--- config.mk ---
export PLATFORM = asap7
export DESIGN_NAME = clk_div_ctrl
export DESIGN_NICKNAME = d
export VERILOG_FILES = /design/src/rtl/clk_div_ctrl_pkg.sv /design/src/rtl/div_counter.sv /design/src/rtl/clk_div_ctrl.sv
export SDC_FILE = /design/constraint.sdc
export NUM_CORES = 1
export LEC_CHECK = 0
export ABC_CLOCK_PERIOD_IN_PS = 320
export CAP_MARGIN = 20
export CORE_MARGIN = 1
export CORE_UTILIZATION = 60
export CORNER = BC
export CTS_BUF_LIST = BUFx4_ASAP7_75t_R BUFx8_ASAP7_75t_R
export CTS_CLUSTER_SIZE = 14
export DETAILED_ROUTE_END_ITERATION = 8
export DONT_BUFFER_PORTS = 1
export GPL_TIMING_DRIVEN = 0
export PLACE_DENSITY = 0.82
export SYNTH_ARGS = -nofsm -noshare
export SYNTH_HDL_FRONTEND = slang
export SYNTH_SLANG_ARGS = --single-unit
export TNS_END_PERCENT = 100
--- constraint.sdc ---
# times in ps, capacitances in fF
create_clock -name clk -period 320 [get_ports clk]
set_input_delay 64 -clock clk [delete_from_list [all_inputs] [get_ports clk]]
set_output_delay 64 -clock clk [all_outputs]
set_load 5 [all_outputs]
--- src/rtl/clk_div_ctrl_pkg.sv ---
// Shared types and constants for the clk_div_ctrl clock divider slice.
package clk_div_ctrl_pkg;

    typedef enum logic [1:0] {
        StRun,
        StHalted,
        StStep
    } state_e;

    localparam logic [1:0] SelSlow = 2'd0;
    localparam logic [1:0] SelFast = 2'd1;
    localparam logic [1:0] SelProg = 2'd2;
    localparam logic [1:0] SelRsvd = 2'd3;

    localparam int unsigned DivSlowDefault = 2500;
    localparam int unsigned DivFastDefault = 1;

endpackage

--- src/rtl/div_counter.sv ---
// Half-period counter: counts enabled cycles, toggles clk_out when count reaches the divisor.
module div_counter #(
    parameter int unsigned CNT_W = 32
) (
    input  logic             clk,
    input  logic             reset,
    input  logic             en,
    input  logic [CNT_W-1:0] div,
    output logic [CNT_W-1:0] count,
    output logic             clk_out,
    output logic             toggle
);

    logic [CNT_W-1:0] count_q, count_d;
    logic             clk_out_q, clk_out_d;

    always_comb begin
        toggle    = en && (count_q == div);
        count_d   = count_q;
        clk_out_d = clk_out_q;
        if (toggle) begin
            count_d   = '0;
            clk_out_d = ~clk_out_q;
        end else if (en) begin
            count_d = count_q + CNT_W'(1);
        end
    end

    always_ff @(negedge clk or negedge reset) begin
        if (!reset) begin
            count_q   <= '0;
            clk_out_q <= 1'b0;
        end else begin
            count_q   <= count_d;
            clk_out_q <= clk_out_d;
        end
    end

    assign count   = count_q;
    assign clk_out = clk_out_q;

endmodule

--- src/rtl/clk_div_ctrl.sv ---
// Programmable clock divider with halt/single-step control and edge pulses.
// All state updates on the falling edge of clk.
module clk_div_ctrl
    import clk_div_ctrl_pkg::*;
#(
    parameter int unsigned CNT_W    = 32,
    parameter int unsigned DIV_SLOW = DivSlowDefault,
    parameter int unsigned DIV_FAST = DivFastDefault
) (
    input  logic             clk,
    input  logic             reset,
    input  logic [1:0]       sel,
    input  logic             div_wr,
    input  logic [CNT_W-1:0] div_val,
    input  logic             halt,
    input  logic             step,
    output logic             clk_out,
    output logic             rise_pulse,
    output logic             fall_pulse,
    output logic             halted
);

    localparam logic [CNT_W-1:0] DivSlowW = CNT_W'(DIV_SLOW);
    localparam logic [CNT_W-1:0] DivFastW = CNT_W'(DIV_FAST);

    state_e           state_q, state_d;
    logic [CNT_W-1:0] prog_q, prog_d;
    logic [CNT_W-1:0] div_q, div_d;
    logic [CNT_W-1:0] div_next;
    logic [CNT_W-1:0] count;
    logic             rise_q, rise_d;
    logic             fall_q, fall_d;
    logic             cnt_en;
    logic             toggle;
    logic             park;

    // A write landing on a toggle cycle must already feed the next phase.
    always_comb begin
        prog_d = div_wr ? div_val : prog_q;
        unique case (sel)
            SelFast:          div_next = DivFastW;
            SelProg:          div_next = prog_d;
            SelSlow, SelRsvd: div_next = DivSlowW;
        endcase
        div_d  = toggle ? div_next : div_q;
        rise_d = toggle && !clk_out;
        fall_d = toggle && clk_out;
    end

    // Park only at the very start of a high phase so the held level is always 1.
    assign park   = halt && clk_out && (count == '0);
    assign cnt_en = (state_q == StStep) || ((state_q == StRun) && !park);

    always_comb begin
        state_d = state_q;
        unique case (state_q)
            StRun: begin
                if (park) state_d = StHalted;
            end
            StHalted: begin
                if (!halt)     state_d = StRun;
                else if (step) state_d = StStep;
            end
            StStep: begin
                // Entered with clk_out high, so the first rising toggle ends the step.
                if (toggle && !clk_out) state_d = halt ? StHalted : StRun;
            end
            default: state_d = StRun;
        endcase
    end

    always_ff @(negedge clk or negedge reset) begin
        if (!reset) begin
            state_q <= StRun;
            prog_q  <= DivSlowW;
            div_q   <= DivSlowW;
            rise_q  <= 1'b0;
            fall_q  <= 1'b0;
        end else begin
            state_q <= state_d;
            prog_q  <= prog_d;
            div_q   <= div_d;
            rise_q  <= rise_d;
            fall_q  <= fall_d;
        end
    end

    div_counter #(
        .CNT_W (CNT_W)
    ) u_div_counter (
        .clk     (clk),
        .reset   (reset),
        .en      (cnt_en),
        .div     (div_q),
        .count   (count),
        .clk_out (clk_out),
        .toggle  (toggle)
    );

    assign rise_pulse = rise_q;
    assign fall_pulse = fall_q;
    assign halted     = (state_q == StHalted);

endmodule
# Word-level counts from Yosys, hierarchy flattened
# Cells that the tools add are included.
totals:
  in_bits: 39
  output_inout_bits: 4
  elab_cells: 43
  register_bits: 101
classes:
  n_addsub: 1
  reduce_logical: 15
  eq_ne: 9
  bitwise: 1
  mux: 10
ops:
  columns: ["operator", "n"]
  rows:
  - ["two-way mux 32 bit", 3]
  - ["case mux 32 bit (3 select lines)", 1]
  - ["adder 32 x 1 -> 32 bit, second input constant", 1]
  - ["== test 32 bit", 1]
  - ["logical NOT 32 bit", 1]
  - ["two-way mux 2 bit", 4]
  - ["== test 2 bit, second input constant", 3]
  - ["logical AND 1 bit", 6]
  - ["case mux 2 bit (3 select lines)", 1]
  - ["== test 2 x 1 -> 1 bit, second input constant", 2]
  - ["logical NOT 2 bit", 2]
  - ["inequality test 2 bit, second input constant", 2]
  - ["inequality test 3 bit, second input constant", 1]
  - ["AND reduction 3 bit", 1]
  - ["logical NOT 1 bit", 2]
  - ["nonzero test 2 bit", 1]
  - ["OR reduction 2 bit", 1]
  - ["logical OR 1 bit", 1]
  - ["two-way mux 1 bit", 1]
  - ["inverter 1 bit", 1]

# Depth between registers and ports, before layout
# Gate-level depths: netlist of run 1.
logic_depth:
  word_depth: 9
  ltp_mapped: 10
  depth_no_buf: 6

# By module
# From an unflattened synthesis of run 1, not the netlist that was laid out.
unflattened:
  cells_unflattened: 487
  hier_area_um2: 75.320
by_module_without_submodules:
  columns: ["mod", "cells_per_inst", "seq_area_each_um2", "n_inst", "area_each_um2"]
  rows:
  - ["clk_div_ctrl", 250, 25.777, 1, 41.495]
  - ["div_counter", 237, 12.510, 1, 33.826]

==> metrics.md, run 1 <==
| Metric | Value |
|---|---|
| Routability Congestion | `between 0.5 and 0.6` |
| Reg2reg end | `u_div_counter.count[26]` |
| Total die area | `around 180 sq um` |
| Rel. slew slack | `0.570` |
| R2R depth | `7` |
| Final Cell Area | `~98 sq um` |
| Worst-margin pin slew | `~140 ps` |
| Max Cap Violations | `0` |
| FP Rows | `between 40 and 50` |
| Wl on M2 | `534 microns` |
| Clock Skews | `approximately 6 ps` |
| Share of cells above drive strength 1 | `0.217` |
| Via count | `between 5000 and 6000` |
| Critical R2R Launch | `u_div_counter.count[3]` |
| Total wire length | `approximately 1700 microns` |
| CP max stage delay | `42 ps` |
| I/O pins | `43` |
| Area grow syn2layout | `23.3%` |
| Crit Path Class | `flip-flop to primary output` |
| Die span in y | `roughly 13 microns` |
| Total GRT Usage | `0.116` |
| Largest net degree at the start of global routing | `around 100` |
| Worst Setup Start Kind | `flip-flop` |
| Worst-Skew Late Latency | `around 64 ps` |
| Syn Inst Count | `around 520` |
| DP Area | `between 80 and 90 sq um` |
| Dpl cells | `around 700` |
| Synth Register Bits | `around 100` |
| Drt wl/cell | `around 2.0 microns` |
| Non-Filler Instances | `between 800 and 900` |
| Vias per inst | `a little under 7` |
| Largest cells by area after synthesis | `DFFASRHQNx1 (48%), AND4x1 (6.2%), NAND2x1 (5.6%)` |
| Reg2Reg Setup Slack | `between 30 and 40 ps` |
| Port Buf Inserts | `0` |
| RSZ-0062 raised after global routing | `true` |
| CTS max path bufs | `2` |
| WHS Endpoint | `div_q[0]` |
| Initial DRC count | `between 100 and 150` |
| Crit-path max FO | `3` |
| Critical Path AT | `roughly 300 ps` |
| Diodes inserted | `0` |
| WL M4 | `around 230 microns` |
| P_leak | `about 59 nW` |
| CTS tree | `built` |
| Total Power | `just over 0.0009 W` |
| CTS buffer count | `9` |
| Register area share after synthesis | `0.483` |
| Post-layout nets | `between 700 and 800` |
| Critical Path RT | `approximately 260 ps` |
| Worst-path cell chain | `BUFx6f, INVx6, AND2x4` |
| Hold Path Depth | `1` |
| Hold Fails Final Rpt | `0` |
| Worst-path clk slew | `just over 10 ps` |
| DR DRC count | `0` |
| Worst VDD drop | `around 0.005 V` |
| Final setup vio count | `66` |
| Run status | `finished, violations left` |
| First-pass GRT wire length | `2650 microns` |
| Total core area | `130 sq um` |
| Total gr overflow | `0` |
| Pre-antenna DRT Iters | `5` |
| Mean Syn Cell Area | `about 0.15 sq um` |
| Cell Area, Synth | `~80 sq um` |
| Final core occ | `0.753` |
| Ys Warns | `1` |
| Share of the synthesized area in the top cell type | `0.483` |
| Antenna-violating nets left | `0` |
| Slowest stage cell, crit path | `DFFASRHQNx1` |
| Clock root cell | `BUFx4` |
| Worst hold start | `div_q[0]` |
| DR WL M3 | `846 microns` |
| Synth unique cells | `31` |
| Largest area contributor in the netlist | `DFFASRHQNx1` |
| Failing checks | `negative setup slack` |
| Clock Sinks | `just over 100` |
| Hold Crit Class | `flip-flop to flip-flop` |
| Dpl hpwl | `roughly 1100 microns` |
| Pwr dens | `9500 nW/um^2` |
| Commonest non-fill, non-tap cells in the layout | `INVx1 (119), DFFASRHQNx1 (101), TIEHIx1 (101)` |
| Number of global-route vias before repair | `slightly below 6000` |
| Setup ws final | `-48.5 ps` |
| Commonest non-fill, non-tap cell in the layout | `INVx1` |
| DIE WIDTH | `around 13 microns` |
| Htree depth | `3` |
| WHS | `41.1 ps` |
| Slew Viols, Final | `0` |
| Starting Density | `0.611` |
| Setup crit end kind | `primary output` |
==> kinds of logic (layout without fill, tap and decap cells) <==
kind of cell	after synthesis	count (layout)	synth area share
buffers and inverters	59	198	0.0480
other	1	101	0.000551
XOR/XNOR	36	36	0.0728
flip-flops	101	101	0.483
AO/OA/AOI/OAI	99	99	0.133
AND/OR/NAND/NOR	223	224	0.263
==> stage by stage <==
stage	setup TNS, ps	setup WS, ps
detailed placement	-4704	-74.4
global route	-323	-54.4
floorplan	-3764	-61.5
global placement	-4569	-72.9
finish	-449	-48.5
CTS	-381	-50.0
==> power by group <==
| part | leakage [nW] | total, W | internal [W] | switching [W] |
|---|---|---|---|---|
| logic | 44.4 | 0.0000591 | 0.0000205 | 0.0000386 |
| clock network | 2.93 | 0.000490 | 0.000160 | 0.000330 |
| registers | 11.9 | 0.000380 | 0.000374 | 0.00000611 |
| total | 59.3 | 0.000929 | 0.000554 | 0.000375 |
==> timing repair <==
action | in CTS | in global routing
pin swaps | 14 | 8
cloned | 3 | 7
setup buffers | 12 | 3
resized for setup | 40 | 31
hold buffers | 0 | 0
setup endpoints to repair | 62 | 62
hold endpoints to repair | 0 | 0
==> critical path: cells and delay by family (launching register included) <==
kind,cells,cell delay [ps]
DFF,1,42
buffers and inverters,2,22
and+or+nand+nor,1,17
==> worst max-delay path by stage <==
stage,start,end
after CTS,state_q[0],halted
after floorplan,halt,div_q[10]
after global routing,state_q[0],halted
after global placement,halt,div_q[27]
final,state_q[0],halted
after detailed placement,halt,div_q[27]
==> layer usage <==
metal | share of wire | track usage
M7 | 0 | 0
M6 | 0 | 0
M5 | 0.034 | 0.0448
M4 | 0.14 | 0.0565
M3 | 0.51 | 0.234
M2 | 0.32 | 0.236
==> synthesized netlist by cell type <==
master,instances
TIEHIx1,1
DFFASRHQNx1,101
OR4x1,11
AND3x1,24
BUFx3,2
AND5x1,2
NOR3x1,2
AOI22x1,1
NAND2x1,51
OR3x1,14
AO32x1,1
NAND3x1,2
AND4x1,48
OA211x2,5
XOR2x2,23
AOI21x1,34
XNOR2x2,13
OAI21x1,10
OA21x2,7
AND2x2,20
OR5x1,4
OR2x2,9
AO22x1,1
INVx1,23
OA222x2,1
AO21x1,36
BUFx2,32
BUFx6f,2
AO221x1,3
AND3x2,1
NOR2x1,35
==> sequential cells by signal (all words and copies together), names as in the netlist <==
signal	flops
fall_pulse	1
u_div_counter.clk_out	1
prog_q	32
rise_pulse	1
div_q	32
state_q	2
u_div_counter.count	32
==> final cells by class <==
class                      instances  area, sq um
clock buffer                       9        0.919
multi-input combinational        359         38.1
timing repair buffer              23         2.95
fill                             613         32.0
sequential                       101         38.3
tie                              101         4.42
buffer                            36         3.86
tap                               84         2.45
inverter                          22         1.08
clock inverter                   108         5.76
Power figures use the tool's default switching activity.
==> run 2, diff against run 1 <==
- SETUP_SLACK_MARGIN: unset -> 15.0
==> run 2 against run 1 <==
  * The run still ends with negative setup slack unresolved
  * Count of clock-buffer cells in the layout did not move
  * Worst setup slack gained 0.93 ps
  * Sequential share of layout area increased by 0.25 points
  * Critical path type unchanged
==> metrics.md, run 2 (synthesis results as in run 1) <==
| Metric | Value |
|---|---|
| Hold Crit Class | `flip-flop to flip-flop` |
| R2R depth | `7` |
| Worst hold start | `div_q[23]` |
| CP max stage delay | `roughly 42 ps` |
| Total die area | `182 sq um` |
| DR DRC count | `0` |
| Drt wl/cell | `between 1.5 and 2 microns` |
| Number of global-route vias before repair | `~5800` |
| Initial DRC count | `135` |
| DIE WIDTH | `roughly 13 microns` |
| P_leak | `roughly 60 nW` |
| Rel. slew slack | `0.362` |
| Total GRT Usage | `0.118` |
| Diodes inserted | `0` |
| Fillers | `around 630` |
| Dpl hpwl | `roughly 1100 microns` |
| Vias per inst | `just under 7` |
| Post-cts hold buffer count | `0` |
| RSZ-0062 raised after global routing | `true` |
| Run status | `finished, violations left` |
| Slew Viols, Final | `0` |
| Final Cell Area | `97.2 sq um` |
| Hold Path Depth | `1` |
| Antenna-violating nets left | `0` |
| DR WL M3 | `between 800 and 900 microns` |
| Reg2Reg Setup Slack | `approximately 32 ps` |
| Crit-path max FO | `3` |
| Crit Path Class | `flip-flop to primary output` |
| Pwr dens | `about 9200 nW/um^2` |
| Die span in y | `between 10 and 15 microns` |
| Multi-input logic area | `about 38 sq um` |
| I/O pins | `43` |
| WHS | `40.7 ps` |
| Starting Density | `0.611` |
| Htree depth | `3` |
| Routability Congestion | `approximately 0.56` |
| Worst Setup Start Kind | `flip-flop` |
| Area grow syn2layout | `22.5%` |
| CTS buffer count | `9` |
| Total gr overflow | `0` |
| Setup ws final | `-47.6 ps` |
| DP Area | `about 87 sq um` |
| FP Rows | `42` |
| Worst-path cell chain | `BUFx6f, INVx6, AND2x4` |
| Commonest non-fill, non-tap cells in the layout | `INVx1 (120), DFFASRHQNx1 (101), TIEHIx1 (101)` |
| Pre-antenna DRT Iters | `4` |
| Max Cap Violations | `0` |
| Total wire length | `~1700 microns` |
| First-pass GRT wire length | `approximately 2700 microns` |
| Final core occ | `0.749` |
| Worst VDD drop | `~0.0039 V` |
| Register Area | `around 38 sq um` |
| Final setup vio count | `between 60 and 70` |
| CTS tree | `built` |
| Reg2reg end | `u_div_counter.count[26]` |
| WL M4 | `around 220 microns` |
| Worst-margin pin slew | `roughly 200 ps` |
| Critical Path RT | `256 ps` |
| Largest net degree at the start of global routing | `approximately 100` |
| Critical Path AT | `around 300 ps` |
| Failing checks | `negative setup slack` |
| Worst-path clk slew | `between 9 and 10 ps` |
| Port Buf Inserts | `0` |
| Total core area | `130 sq um` |
| Worst slack at placement | `-74.7 ps` |
| Setup crit end kind | `primary output` |
| Clock Sinks | `101` |
| Clock root cell | `BUFx4` |
| Clock Skews | `5.78 ps` |
| Share of cells above drive strength 1 | `0.217` |
| Wl on M2 | `542 microns` |
| Via count | `5834` |
| Post-layout nets | `around 790` |
| WHS Endpoint | `div_q[23]` |
| Critical R2R Launch | `u_div_counter.count[3]` |
| Slowest stage cell, crit path | `DFFASRHQNx1` |
| Worst-Skew Late Latency | `62 ps` |
| CTS max path bufs | `2` |
| Hold Fails Final Rpt | `0` |
| Commonest non-fill, non-tap cell in the layout | `INVx1` |
[run 2: worst max path at each step]
| stage | to | cells after the start | startpoint |
|---|---|---|---|
| floorplan | div_q[10] | 7 | halt |
| global placement | div_q[10] | 7 | halt |
| detailed placement | div_q[26] | 7 | halt |
| CTS | halted | 3 | state_q[0] |
| global route | halted | 3 | state_q[0] |
| finish | halted | 3 | state_q[0] |
[run 2: layout make-up]
type | instances | share of cell area
Sequential cell | 101 | 0.394
Inverter | 22 | 0.0111
Buffer | 36 | 0.0396
Timing Repair Buffer | 24 | 0.0330
Clock inverter | 107 | 0.0501
Clock buffer | 9 | 0.00945
Tap cell | 84 | 0.0252
Multi-Input combinational cell | 359 | 0.392
Tie cell | 101 | 0.0455
[run 2: timing repair]
| action | CTS | global route |
|---|---|---|
| gates resized for setup | 60 | 8 |
| pin swaps | 16 | 7 |
| setup buffers | 13 | 2 |
| endpoints found under the setup margin | 69 | 70 |
| gates cloned | 9 | 1 |
[run 2: through the flow]
step                setup TNS, ps  total power (W)  instances
finish                       -689         0.000895        843
CTS                          -561         0.000894        840
global route                 -645         0.000937        843
floorplan                   -3764         0.000536        619
detailed placement          -4509         0.000541        703
global placement            -4482         0.000540        703
[run 2: worst max-delay path, delay by kind of cell (launching register included)]
| kind | cells | cell delay (ps) |
|---|---|---|
| buffers and inverters | 2 | 22 |
| flip-flops | 1 | 42 |
| AND/OR/NAND/NOR | 1 | 17 |
[run 2: report_power, final]
group	leakage [nW]	switching, W	internal (W)	total (W)
Clock	2.64	0.000305	0.000148	0.000454
Sequential	11.9	0.00000611	0.000375	0.000381
Combinational	45.0	0.0000389	0.0000215	0.0000605
[run 2: layer usage]
| metal | GRT usage | share of wire | vias up |
|---|---|---|---|
| M4 | 0.0554 | 0.13 | 73 |
| M7 | 0 | 0 | - |
| M3 | 0.241 | 0.51 | 461 |
| M6 | 0 | 0 | 0 |
| M5 | 0.0455 | 0.033 | 0 |
| M2 | 0.241 | 0.32 | 3133 |
| M1 | - | - | 2167 |
==> run 3, diff against run 2 <==
- HOLD_SLACK_MARGIN: unset -> 2.0
- RECOVER_POWER: unset -> 100
- REMOVE_ABC_BUFFERS: unset -> 1
==> run 3 against run 2 <==
  * The run still ends with negative setup slack unresolved
  * Register-to-register slack worse by 32 ps
  * Routed wire length is 3.9% higher
  * Worst hold slack better by 0.22 ps
  * Sequential power hardly changed
  * Final area is 0.17% higher
  * Count of clock-buffer cells in the layout stayed put
  * Via count is 2.9% higher
  * Global-route usage is 0.27 points lower
  * Clock skew is 1.3 ps higher
  * Non-clock buffer count is 23 lower
  * Largest power group unchanged
  * Highest routed layer unchanged
==> metrics.md, run 3 (synthesis results as in run 1) <==
| Metric | Value |
|---|---|
| Run status | `finished, violations left` |
| Failing checks | `negative setup slack` |
| Sw Pwr | `0.000371 W` |
| Internal power | `0.000552 W` |
| Worst-margin pin slew | `around 190 ps` |
| DR DRC count | `0` |
| Final setup vio count | `between 60 and 70` |
| Antenna-violating nets left | `0` |
| Post-cts hold buffer count | `0` |
| I/O pins | `43` |
| Critical R2R Launch | `u_div_counter.count[11]` |
| Layer with the highest usage | `M2` |
| Hold Path Depth | `1` |
| P_leak | `roughly 61 nW` |
| Total gr overflow | `0` |
| Port Buf Inserts | `0` |
| Reg2Reg Setup Slack | `-0.4 ps` |
| Via count | `6003` |
| Area grow syn2layout | `22.7%` |
| Wl on M2 | `545 microns` |
| Hold Crit Class | `flip-flop to flip-flop` |
| Reg power frac | `0.411` |
| Critical Path RT | `roughly 260 ps` |
| Hold Fails Final Rpt | `0` |
| Worst Setup Start Kind | `flip-flop` |
| Total die area | `approximately 180 sq um` |
| M4 Use GR | `0.0466` |
| Routability Congestion | `~0.57` |
| Starting Density | `0.611` |
| FP Rows | `42` |
| Share of cells above drive strength 1 | `0.200` |
| Clock Sinks | `101` |
| Rel. slew slack | `0.408` |
| DR WL M3 | `893 microns` |
| Crit-path max FO | `3` |
| Final Cell Area | `between 90 and 100 sq um` |
| R2R depth | `6` |
| Vias per inst | `around 7.3` |
| Setup crit end kind | `primary output` |
| Total core area | `about 130 sq um` |
| Total wire length | `around 1700 microns` |
| RSZ-0062 raised after global routing | `true` |
| DIE WIDTH | `~13 microns` |
| CTS tree | `built` |
| Setup ws final | `-43.7 ps` |
| Htree depth | `3` |
| WL M4 | `230 microns` |
| Worst VDD drop | `0.00445 V` |
| Worst-path clk slew | `a little under 10 ps` |
| CTS buffer count | `9` |
| Commonest non-fill, non-tap cells in the layout | `INVx1 (119), DFFASRHQNx1 (101), TIEHIx1 (101)` |
| Crit Path Class | `flip-flop to primary output` |
| Clock Skews | `approximately 7.0 ps` |
| Drt wl/cell | `2.12 microns` |
| WHS Endpoint | `div_q[14]` |
| Number of global-route vias before repair | `5803` |
| Non-Filler Instances | `roughly 830` |
| Switch share | `0.402` |
| Worst-Skew Late Latency | `roughly 64 ps` |
| Critical Path AT | `300 ps` |
| First-pass GRT wire length | `around 2700 microns` |
| Commonest non-fill, non-tap cell in the layout | `INVx1` |
| Clock root cell | `BUFx4` |
| M3 Usage GRT | `0.226` |
| M2 Resource Use GR | `0.241` |
| Reg2reg end | `u_div_counter.clk_out` |
| Post-layout nets | `775` |
| Pre-antenna DRT Iters | `4` |
| Combinational Power Share | `0.056` |
| Max Cap Violations | `0` |
| Initial DRC count | `120` |
| Total GRT Usage | `0.116` |
| Clk pwr share | `0.533` |
| Diodes inserted | `0` |
| Slew Viols, Final | `0` |
| DP Area | `~84 sq um` |
| Pwr dens | `9490 nW/um^2` |
| Largest net degree at the start of global routing | `102` |
| Die span in y | `about 13 microns` |
| Worst hold start | `div_q[14]` |
| Dpl hpwl | `between 900 and 1000 microns` |
| CTS max path bufs | `2` |
| Dpl cells | `around 670` |
[run 3: layout make-up]
| cell class | instances | area (sq um) |
|---|---|---|
| fill | 595 | 32.5 |
| sequential | 101 | 38.3 |
| timing repair buffer | 37 | 5.86 |
| multi-input combinational | 363 | 38.6 |
| clock inverter | 108 | 5.77 |
| clock buffer | 9 | 0.919 |
| inverter | 22 | 1.02 |
| tap | 84 | 2.45 |
| tie | 101 | 4.42 |
[run 3: worst max-delay path by stage]
stage,start,end,cells past startpoint
after floorplan,halt,u_div_counter.count[26],6
after global placement,halt,u_div_counter.count[26],6
after detailed placement,halt,u_div_counter.count[26],7
after CTS,state_q[0],halted,2
after global routing,state_q[0],halted,2
final,state_q[0],halted,2
[run 3: through the flow]
step	worst slack [ps]	setup TNS, ps	utilization	hold slack (ps)	power [W]
2_1_floorplan	-205	-10861	-	38.1	0.000528
3_3_place_gp	-241	-13030	0.642	39.6	0.000530
3_5_place_dp	-130	-7085	0.645	41.0	0.000531
4_1_cts	-43.3	-240	0.732	41.2	0.000914
5_1_grt	-50.9	-458	0.750	42.1	0.000962
6_report	-43.7	-552	0.750	40.9	0.000924
[run 3: timing repair]
item / CTS / global route
setup buffers: 21 / 10
cloned: 9 / 1
pin swaps: 15 / 4
endpoints found under the setup margin: 69 / 71
resized for setup: 32 / 27
[run 3: metal layers]
metal	up-vias	part of all wire
M1	2135	-
M2	3225	0.31
M3	550	0.51
M4	93	0.13
M5	0	0.045
M6	0	0
M7	-	0
[run 3: power groups by stage]
stage / Clock (W) / Sequential [W] / Combinational (W)
after floorplan: 0.0000951 / 0.000386 / 0.0000465
after global routing: 0.000528 / 0.000380 / 0.0000539
final: 0.000492 / 0.000380 / 0.0000514
after global placement: 0.0000951 / 0.000386 / 0.0000487
after CTS: 0.000485 / 0.000380 / 0.0000494
after detailed placement: 0.0000951 / 0.000387 / 0.0000491
[run 3: worst max-delay path, cell delays in order (launching register included)]
cell         delay (ps)
DFFASRHQNx1          47
INVx2                10
AND2x4               19
